**src/rtl/adder_rr_arbiter.sv**
```systemverilog
// adder_rr_arbiter: four requesters share one 64-bit prefix adder.
// Round-robin grant, one accept per cycle, one-entry valid/ready result.
//
// Ports:
//   clk, rst             : rising-edge clock, async active-high reset
//   req_valid/req_ready  : per-requester handshake (ready one-hot or 0)
//   req_sayi1/req_sayi2  : operands, requester k at [64k+63:64k]
//   res_valid/res_ready  : result handshake
//   res_toplam, res_id   : registered sum and owning requester
//   op_count             : accepted ops (only with ADDER_ARB_OPCNT_EN)
//
// Build option: define ADDER_ARB_OPCNT_EN to add the op_count port.

module adder_rr_arbiter #(
  parameter int N_REQ = 4,
  parameter int CNT_W = 32
) (
  input  logic               clk,
  input  logic               rst,
  input  logic [N_REQ-1:0]   req_valid,
  output logic [N_REQ-1:0]   req_ready,
  input  logic [64*N_REQ-1:0] req_sayi1,
  input  logic [64*N_REQ-1:0] req_sayi2,
  output logic               res_valid,
  input  logic               res_ready,
  output logic [63:0]        res_toplam,
  output logic [1:0]         res_id
`ifdef ADDER_ARB_OPCNT_EN
  ,
  output logic [CNT_W-1:0]   op_count
`endif
);

  if (N_REQ != 4 || CNT_W < 1) begin : g_cfg_err
    $error("adder_rr_arbiter: N_REQ must be 4, CNT_W >= 1");
  end

  typedef enum logic {
    EMPTY = 1'b0,
    FULL  = 1'b1
  } state_t;

  state_t      state_q;
  state_t      state_d;
  logic [1:0]  last;
  logic [1:0]  gnt;
  logic        found;
  logic        can_accept;
  logic        accept;
  logic [63:0] opa;
  logic [63:0] opb;
  logic [63:0] sum;

  assign res_valid  = (state_q == FULL);
  assign can_accept = (state_q == EMPTY) | res_ready;

  // Search starts one past the last winner and wraps.
  always_comb begin
    logic [1:0] idx;
    idx   = '0;
    found = 1'b0;
    gnt   = '0;
    for (int i = 1; i <= 4; i++) begin
      idx = last + 2'(i);
      if (!found && req_valid[idx]) begin
        found = 1'b1;
        gnt   = idx;
      end
    end
  end

  // rst gates ready so nothing looks accepted while in reset.
  always_comb begin
    req_ready = '0;
    if (found && can_accept && !rst)
      req_ready[gnt] = 1'b1;
  end

  assign accept = |req_ready;

  always_comb begin
    opa = '0;
    opb = '0;
    unique case (gnt)
      2'd0: begin
        opa = req_sayi1[63:0];
        opb = req_sayi2[63:0];
      end
      2'd1: begin
        opa = req_sayi1[127:64];
        opb = req_sayi2[127:64];
      end
      2'd2: begin
        opa = req_sayi1[191:128];
        opb = req_sayi2[191:128];
      end
      2'd3: begin
        opa = req_sayi1[255:192];
        opb = req_sayi2[255:192];
      end
      default: begin
        opa = '0;
        opb = '0;
      end
    endcase
  end

  // Kogge-Stone prefix carry: six doubling levels over 64 bits.
  // Zero fill on the shifts models a carry-in of 0.
  always_comb begin
    logic [63:0] g;
    logic [63:0] p;
    g = opa & opb;
    p = opa ^ opb;
    for (int l = 0; l < 6; l++) begin
      g = g | (p & (g << (1 << l)));
      p = p & (p << (1 << l));
    end
    sum = (opa ^ opb) ^ {g[62:0], 1'b0};
  end

  always_comb begin
    state_d = state_q;
    if (accept)
      state_d = FULL;
    else if (state_q == FULL && res_ready)
      state_d = EMPTY;
  end

  always_ff @(posedge clk or posedge rst) begin
    if (rst)
      state_q <= EMPTY;
    else
      state_q <= state_d;
  end

  always_ff @(posedge clk or posedge rst) begin
    if (rst) begin
      res_toplam <= '0;
      res_id     <= '0;
      last       <= 2'd3;
    end else if (accept) begin
      res_toplam <= sum;
      res_id     <= gnt;
      last       <= gnt;
    end
  end

`ifdef ADDER_ARB_OPCNT_EN
  always_ff @(posedge clk or posedge rst) begin
    if (rst)
      op_count <= '0;
    else if (accept)
      op_count <= op_count + 1'b1;
  end
`endif

endmodule

```
**config.mk**
```make
export PLATFORM = ihp-sg13g2
export DESIGN_NAME = adder_rr_arbiter
export DESIGN_NICKNAME = d
export VERILOG_FILES = /design/src/rtl/adder_rr_arbiter.sv
export SDC_FILE = /design/constraint.sdc
export NUM_CORES = 1
export LEC_CHECK = 0
export BUFFER_PORTS_ARGS = -buffer_cell sg13g2_buf_2
export CORE_AREA = 17 17 208 230
export DETAILED_ROUTE_END_ITERATION = 7
export DIE_AREA = 0 0 225 247
export GPL_ROUTABILITY_DRIVEN = 0
export HOLD_SLACK_MARGIN = 0.08
export PLACE_DENSITY = 0.86
export REMOVE_ABC_BUFFERS = 1
export SYNTH_ARGS = -nofsm -noshare
export SYNTH_HDL_FRONTEND = slang
export SYNTH_SLANG_ARGS = --single-unit
```
**constraint.sdc**
```tcl
create_clock -name clk -period 3.9 [get_ports clk]
set_clock_uncertainty 0.15 [all_clocks]
set_input_delay 0.585 -clock clk [delete_from_list [all_inputs] [get_ports clk]]
set_output_delay 0.585 -clock clk [all_outputs]
set_load 0.05 [all_outputs]
```
=== Word level (Yosys, flattened, before mapping) ===
Cells that the tools add are included.

* Register bits after elaboration: 69

* Add/subtract/negate cells: 3
* $lt $le $gt $ge: 6
* Eq/ne operators: 3
* Mux-type cells: 23
* Bitwise operators: 22
* Reduce and logical (&&, ||, !) cells: 14

{| class="wikitable"
|+ Operators by type and width
! operator !! count
|-
| bitwise AND 63 bit || 12
|-
| case mux 64 bit (4 select lines) || 2
|-
| OR 63 bit || 6
|-
| XOR 64 bit || 2
|-
| less-than comparator 2 x 3 -> 1 bit, second input constant || 5
|-
| 2-to-1 mux 1 bit || 11
|-
| binary-select mux 1 bit (select 2 bit) || 4
|-
| 2-to-1 mux 2 bit || 4
|-
| logical AND 1 bit || 7
|-
| adder 2 bit, second input constant || 2
|-
| == test 2 bit, second input constant || 2
|-
| zero test 1 bit || 4
|-
| 2-to-1 mux 4 bit || 1
|-
| OR reduction 4 bit || 1
|-
| adder 2 x 1 -> 2 bit, second input constant || 1
|-
| demux 1 bit (select 2 bit) || 1
|-
| == test 2 x 1 -> 1 bit, second input constant || 1
|-
| >= comparator 2 x 1 -> 1 bit, second input constant || 1
|-
| zero test 2 bit || 1
|-
| nonzero test 2 bit || 1
|-
| NOT 1 bit || 1
|-
| OR 1 bit || 1
|}

=== Logic depth before layout (Yosys ltp) ===
Gate-level depths: netlist (run 1).

* Word-level depth: 29
* Gate-level depth with buffers: 28

=== Worst setup path before layout (run 1) ===
No wires, ideal clock.

* Path kind: input to register
* Start point: input port req_valid[1]
* End point: register res_toplam[62]
* Setup time: 128 ps
* Arrival: 3466 ps
* Required time: 3622 ps
* Setup slack: 156 ps
* Stages on the path: 24
* Cell sequence: nor2b_1 > buf_2 > a21o_2 > a221oi_1 > buf_8 > buf_16 > buf_8 > buf_4 > buf_2 > mux4_1 > buf_2 > xnor2_1 > or4_1 > or2_1 > a21oi_2 > nor4_1 > o21ai_1 > o21ai_1 > or2_1 > a21o_1 > nor4_2 > nor2_1 > xnor2_1 > o21ai_1

* Cells in the longest elaborated chain, start to end: 27
* Elaborated cells on any way between the ends: 57
* Classes of those cells: order compare (2); eq/ne (3); mux (21); bitwise (20); reduce/logical (11)

{| class="wikitable"
|+ RTL lines
! what !! RTL line !! RTL
|-
| start, declared || 20 || <nowiki>input logic [N_REQ-1:0] req_valid,</nowiki>
|-
| binary-select mux 1 bit (select 2 bit) || 65 || <nowiki>if (!found && req_valid[idx]) begin</nowiki>
|-
| 2-to-1 mux 1 bit (implied by the code) || 65 ||
|-
| 2-to-1 mux 1 bit || 65 ||
|-
| zero test 1 bit || 65 ||
|-
| logical AND 1 bit || 65 ||
|-
| 2-to-1 mux 1 bit || 65 ||
|-
| zero test 1 bit || 65 ||
|-
| logical AND 1 bit || 65 ||
|-
| [... 11 more ...] || -- ||
|-
| bitwise AND 63 bit or OR 63 bit (tied branches) || 116 || <nowiki>g = g | (p & (g << (1 << l)));</nowiki>
|-
| OR 63 bit or bitwise AND 63 bit (tied branches) || 116 ||
|-
| bitwise AND 63 bit or OR 63 bit (tied branches) || 116 ||
|-
| OR 63 bit or bitwise AND 63 bit (tied branches) || 116 ||
|-
| bitwise AND 63 bit or OR 63 bit (tied branches) || 116 ||
|-
| OR 63 bit or bitwise AND 63 bit (tied branches) || 116 ||
|-
| OR 63 bit || 116 ||
|-
| XOR 64 bit || 119 || <nowiki>sum = (opa ^ opb) ^ {g[62:0], 1'b0};</nowiki>
|-
| end signal, assigned || 143 || <nowiki>res_toplam <= sum;</nowiki>
|-
| end, declared || 26 || <nowiki>output logic [63:0] res_toplam,</nowiki>
|}

Several ways; a longest one is shown, not always the timed one. The select of a mux whose other input is x is not followed.
A chain may end at the register's enable or synchronous reset.

=== Worst setup path in the final report (run 1) ===
* Start point: input port req_valid[1]
* End point: register res_toplam[59]

* Cells in the longest elaborated chain, start to end: 27
* Elaborated cells on any way between the ends: 57
* Classes of those cells: order compare (2); eq/ne (3); mux (21); bitwise (20); reduce/logical (11)

{| class="wikitable"
|+ RTL lines
! what !! RTL line
|-
| binary-select mux 1 bit (select 2 bit) || 65
|-
| 2-to-1 mux 1 bit (implied by the code) || 65
|-
| 2-to-1 mux 1 bit || 65
|-
| zero test 1 bit || 65
|-
| logical AND 1 bit || 65
|-
| 2-to-1 mux 1 bit || 65
|-
| zero test 1 bit || 65
|-
| logical AND 1 bit || 65
|-
| [... 11 more ...] || --
|-
| bitwise AND 63 bit or OR 63 bit (tied branches) || 116
|-
| OR 63 bit or bitwise AND 63 bit (tied branches) || 116
|-
| bitwise AND 63 bit or OR 63 bit (tied branches) || 116
|-
| OR 63 bit or bitwise AND 63 bit (tied branches) || 116
|-
| bitwise AND 63 bit or OR 63 bit (tied branches) || 116
|-
| OR 63 bit or bitwise AND 63 bit (tied branches) || 116
|-
| OR 63 bit || 116
|-
| XOR 64 bit || 119
|}

Several ways; a longest one is shown, not always the timed one. The select of a mux whose other input is x is not followed.

==> flow_summary.json, run 1 <==
{
  "status": "finished with violations",
  "violations": "fanout limit",
  "crit_type": "in -> reg",
  "io_buffers": 589,
  "worst_slew_pin_slew_ns": 0.318,
  "core_um2": 39600,
  "yosys_warnings": 1,
  "synth.cell_area_um2": 17900,
  "rows": 55,
  "grtUsageTotal_pct": 14.3,
  "synth_xor_area_share_pct": 10.2,
  "clk_pin_slew_ns": 0.03,
  "dr.pass1.iters": 5,
  "grt_max_degree": 17,
  "drc": 0,
  "final_hold_viol_count": 0,
  "wirelength_mm": 63.0,
  "wl_metal4_mm": 4.42,
  "final_max_slew_viol_count": 0,
  "insertion_delay_ns": 0.30,
  "r2r-start": "last[1]",
  "seq_area_um2": 3380,
  "antenna_cells": 0,
  "multi_input_area_um2": 12800,
  "ys_ff_latch": 69,
  "ys.flop_type": "dfrbpq_1",
  "num_tap_cells": 0,
  "io_pins": 590,
  "nFillCells": 1902,
  "yosys-top-cells-area": "mux4_1 (28%), dfrbpq_1 (19%), xnor2_1 (7.8%), o21ai_1 (6.9%), nand2_1 (5.2%)",
  "synth_most_common_cell": "o21ai_1",
  "dp_cells": 1971,
  "antenna_left": 0,
  "cts.sinks": 69,
  "yosys.area_share.simple_pct": 17.3,
  "ff2ff_path_depth": 27,
  "num_vias": 12300,
  "htreeDepth": 4,
  "p_leak_uw": 1.07,
  "synth-seq-area-share_pct": 18.9,
  "crit_start": "req_valid[1]",
  "timing.slew.headroom_pct": 87.3,
  "finalNetCount": 2546,
  "cts_made_buffers": 17,
  "hpwl_mm": 55.7,
  "grt_overflow": 0,
  "crit_path_frequent_cell": "o21ai_1",
  "crit_slowest_cell": "mux4_1",
  "antenna_found_initial": 0,
  "layout_min_cycle_time_ns": 3.79,
  "critPathArrivalTime_ns": 3.81,
  "ctsHoldBuffers": 0,
  "muxShareOfSynthArea_pct": 28.8,
  "dieArea_um2": 55600,
  "finalSetupViolCount": 0,
  "synth_cell_types": 38,
  "cpPeakStageDelay_ns": 0.27,
  "cp-end-kind": "flip-flop",
  "grt_pass1_vias": 12100,
  "routedWlPerCell_um": 31.0,
  "ir_drop_mv": 5.12,
  "die_h_um": 247,
  "synth_common_cells": "o21ai_1 (135), mux4_1 (133), nand2_1 (127), xnor2_1 (96), nor2_1 (76)",
  "fp.dieW_um": 225,
  "pwr_density_cell_nw_per_um2": 283,
  "metal2_length_mm": 32.1,
  "avgSynthCellArea_um2": 15.5,
  "grt_pass1_wl_mm": 90.6,
  "ff2ff_setup_slack_ns": 0.18,
  "fin_cells": 2036,
  "critPathMaxFanout": 6,
  "yosysTopAreaCell": "mux4_1",
  "syn2layout_area_growth_pct": 46.7,
  "crit_end": "res_toplam[59]",
  "rr_endpoint": "res_toplam[59]",
  "cp.required_ns": 3.92,
  "cts_tree": "done",
  "drive_gt1_share_pct": 35.4,
  "fin_tns_setup_ns": 0,
  "clock_path_buffers": 2,
  "drt_iter0_markers": 976,
  "yosysTopAreaCellShare_pct": 28.4,
  "cap_violations": 0,
  "startpoint_type": "primary input",
  "via_per_inst": 6.06,
  "synth_comb_area_leader": "multiplexers",
  "fmax_ghz": 0.264,
  "worstHoldPathType": "reg -> reg",
  "drv_fanout": 1,
  "cts_root_buf": "buf_8",
  "netlist_instances": 1156,
  "synth_compound_area_share_pct": 14.5,
  "initial_core_util_pct": 45.1,
  "min_period_over_period_pct": 97.3,
  "wl_metal3_mm": 26.5
}
==> flip-flops by register name (all words and copies together), names as in the netlist <==
signal	count
last	2
res_toplam	64
res_valid	1
res_id	2
==> layout make-up <==
type	count	area share, %
multi-input combinational	887	48.8
timing repair buffer	983	33.8
sequential	69	12.9
clock buffer	17	2.86
inverter	69	1.44
clock inverter	11	0.228
==> cell families after synthesis <==
| group | Yosys count |
|---|---|
| XOR/XNOR | 126 |
| buffers and inverters | 200 |
| AND/OR/NAND/NOR | 365 |
| AO/OA/AOI/OAI | 259 |
| flip-flops | 69 |
| multiplexers | 137 |
==> worst max-delay path, delay by kind of cell <==
kind	cells	cell delay [ns]
AND/OR/NAND/NOR	5	0.49
multiplexers	1	0.27
buffers and inverters	8	0.87
AO/OA/AOI/OAI	13	1.53
XOR/XNOR	1	0.10
==> worst min path at each step <==
stage                   start             end  slack [ns]  cells after the start
2_1_floorplan         last[0]         last[0]        0.18                      2
6_report       res_toplam[44]  res_toplam[44]        0.13                      2
3_5_place_dp   res_toplam[45]  res_toplam[45]        0.13                      2
4_1_cts        res_toplam[45]  res_toplam[45]        0.13                      2
3_3_place_gp    res_toplam[4]   res_toplam[4]        0.12                      2
5_1_grt        res_toplam[17]  res_toplam[17]        0.15                      2
==> cell usage in the layout (no fill, tap or decap), types with 10 or more instances in the layout <==
cell type  count
buf_2        633
buf_1        312
o21ai_1      135
mux4_1       133
nand2_1      125
xnor2_1       96
inv_1         79
nor2_1        71
dfrbpq_1      69
a21oi_1       57
and2_1        33
xor2_1        30
buf_8         27
a21o_1        23
or2_1         23
nand2b_1      19
nand3_1       19
a221oi_1      18
a22oi_1       18
buf_16        18
nor3_1        16
nor4_2        10
buf_4         10
==> report_power, final <==
| part | internal, uW | switching [uW] |
|---|---|---|
| clock | 622 | 276 |
| sequential | 1410 | 105 |
| combinational | 2330 | 2680 |
| total | 4360 | 3060 |
==> metrics by stage <==
step	area, um2	worst slack [ns]	total power (uW)	util, %	hold WS, ns
final	26200	0.105	7420	66.2	0.130
after detailed placement	24900	-0.298	6340	62.9	0.125
after CTS	25700	0.0211	7270	64.9	0.133
after global routing	26200	-0.140	7870	66.2	0.148
after global placement	24900	-0.218	6180	62.9	0.120
after floorplan	16400	-4.53	5360	-	0.179
==> layer usage <==
layer | track usage [%] | vias up | part of all wire (%)
Metal5 | 0 | - | 0.0032
Metal3 | 21.5 | 610 | 42
Metal2 | 36.3 | 5659 | 51
Metal4 | 1.13 | 2 | 7.0
Metal1 | - | 6076 | -
==> timing repair <==
| item | in CTS | in global routing |
|---|---|---|
| pin swaps | 0 | 55 |
| gates resized for setup | 1 | 40 |
| setup buffers | 0 | 40 |
| endpoints found under the hold margin | 0 | 0 |
| setup endpoints to repair | 1 | 9 |
Power figures use the tool's default switching activity.
==> run 2, diff against run 1 <==
--- a/config.mk
+++ b/config.mk
@@ -14,2 +14,3 @@
 export PLACE_DENSITY = 0.86
+export RECOVER_POWER = 100
 export REMOVE_ABC_BUFFERS = 1
--- a/constraint.sdc
+++ b/constraint.sdc
@@ -4,2 +4,2 @@
 set_output_delay 0.585 -clock clk [all_outputs]
-set_load 0.05 [all_outputs]
+set_load 0.1 [all_outputs]
==> flow_summary.json, run 2 (synthesis results as in run 1) <==
{
  "min_period_over_period_pct": 100,
  "io_pins": 590,
  "critPathMaxFanout": 8,
  "ir_drop_mv": 9.24,
  "grt_pass1_wl_mm": 89.8,
  "startpoint_type": "primary input",
  "hpwl_mm": 55.1,
  "crit_type": "in -> reg",
  "final_max_slew_viol_count": 0,
  "regMostFlops": "res_toplam",
  "final_cell_mix": "buf_2 (550), buf_1 (430), o21ai_1 (135)",
  "fp.dieW_um": 225,
  "cp.required_ns": 3.92,
  "violations": "fanout limit, setup timing",
  "drive_gt1_share_pct": 30.7,
  "io_buffers": 589,
  "finalSetupViolCount": 1,
  "cap_violations": 0,
  "cp-end-kind": "flip-flop",
  "htreeDepth": 4,
  "layout_min_cycle_time_ns": 3.90,
  "grtUsageTotal_pct": 14.1,
  "clock_path_buffers": 2,
  "finalNetCount": 2582,
  "worst_slew_pin_slew_ns": 0.504,
  "num_tap_cells": 0,
  "rsz0062_at_grt": "yes",
  "syn2layout_area_growth_pct": 47.9,
  "antenna_left": 0,
  "via_per_inst": 6.07,
  "cts.sinks": 69,
  "p_leak_uw": 1.04,
  "die_h_um": 247,
  "drv_fanout": 1,
  "antenna_found_initial": 0,
  "num_vias": 12600,
  "wirelength_mm": 63.4,
  "critPathArrivalTime_ns": 3.92,
  "dpl_cell_area_um2": 25000,
  "rows": 55,
  "fin_tns_setup_ns": -0.00121,
  "insertion_delay_ns": 0.29,
  "cts_made_buffers": 17,
  "drt_iter0_markers": 1030,
  "routedWlPerCell_um": 30.6,
  "clk_pin_slew_ns": 0.03,
  "stdcell_area_um2": 26400,
  "worstHoldPathType": "reg -> reg",
  "fmax_ghz": 0.256,
  "grt_overflow": 0,
  "grt_pass1_vias": 11900,
  "dr.pass1.iters": 5,
  "pwr_density_cell_nw_per_um2": 302,
  "reg_top3": "res_toplam: 64 flops, last: 2 flops, res_id: 2 flops",
  "grt_max_degree": 17,
  "initial_core_util_pct": 45.1,
  "largest_register_ff_count": 64,
  "final_common_cell": "buf_2",
  "timing.final.ws_setup_ns": -0.00121,
  "timing.slew.headroom_pct": 79.9,
  "cts_root_buf": "buf_8",
  "core_um2": 39600,
  "cts_tree": "done",
  "antenna_cells": 0,
  "dieArea_um2": 55600,
  "final_hold_viol_count": 0,
  "drc": 0,
  "status": "finished with violations"
}
run 2: final cells by class:
type                       count  area [um2]
timing repair buffer        1019        9090
clock buffer                  17         749
sequential                    69        3380
clock inverter                11        59.9
inverter                      69         376
multi-input combinational    887       12800
fill                        1963       13200
run 2: repair_timing:
| action | 4_1_cts | 5_1_grt |
|---|---|---|
| pin swaps | 1 | 50 |
| hold buffers | 0 | 0 |
| gates resized for setup | 0 | 37 |
| endpoints found under the setup margin | 1 | 7 |
| setup buffers | 1 | 72 |
run 2: path summary, 6_finish.rpt:
kind                                     start        endpoint  slack (ns)  cells past startpoint
max in group asynchronous                  rst  res_toplam[21]        2.33                      5
worst max register to register         last[1]  res_toplam[61]        0.04                     26
worst max-delay path              req_valid[0]  res_toplam[61]      -0.001                     27
worst min register to register  res_toplam[45]  res_toplam[45]        0.13                      2
min in group asynchronous                  rst  res_toplam[56]        0.48                      2
worst min-delay path            res_toplam[45]  res_toplam[45]        0.13                      2
run 2: routing by layer:
layer	up-vias	wire length, um	global-route usage, %
Metal2	5805	32200	35.6
Metal4	0	4650	1.06
Metal3	623	26500	21.3
Metal5	-	0	0
Metal1	6156	-	-
run 2: power by group:
group	total (uW)	switching, uW	internal (uW)
clock	896	274	621
combinational	5570	3270	2300
sequential	1510	98.4	1410
run 2: critical path, cell delays in order:
cell and delay (ns):
buf_8 0.06, nand2b_2 0.03, buf_2 0.09, a21oi_1 0.12, o21ai_1 0.23, buf_8 0.16, buf_1 0.10, mux4_1 0.29
xnor2_1 0.17, nor4_2 0.21, buf_8 0.12, and2_1 0.10, nand2_1 0.06, a221oi_1 0.18, buf_2 0.13, o21ai_1 0.07
buf_4 0.10, a21o_1 0.14, a21oi_2 0.09, o21ai_1 0.10, a21oi_1 0.09, a22oi_1 0.10, a221oi_1 0.16, nor2_1 0.08
o21ai_1 0.14, xor2_1 0.14, o21ai_1 0.07
run 2: metrics by stage:
stage	total power, uW	setup slack, ns	hold slack [ns]	std cells	util [%]
finish	7980	-0.00121	0.129	2072	66.7
floorplan	5930	-4.53	0.179	1025	-
global placement	6760	-0.229	0.120	1974	63.0
global route	8440	-0.201	0.143	2072	66.7
CTS	7840	0.0211	0.133	2003	65.1
detailed placement	6920	-0.336	0.125	1974	63.0
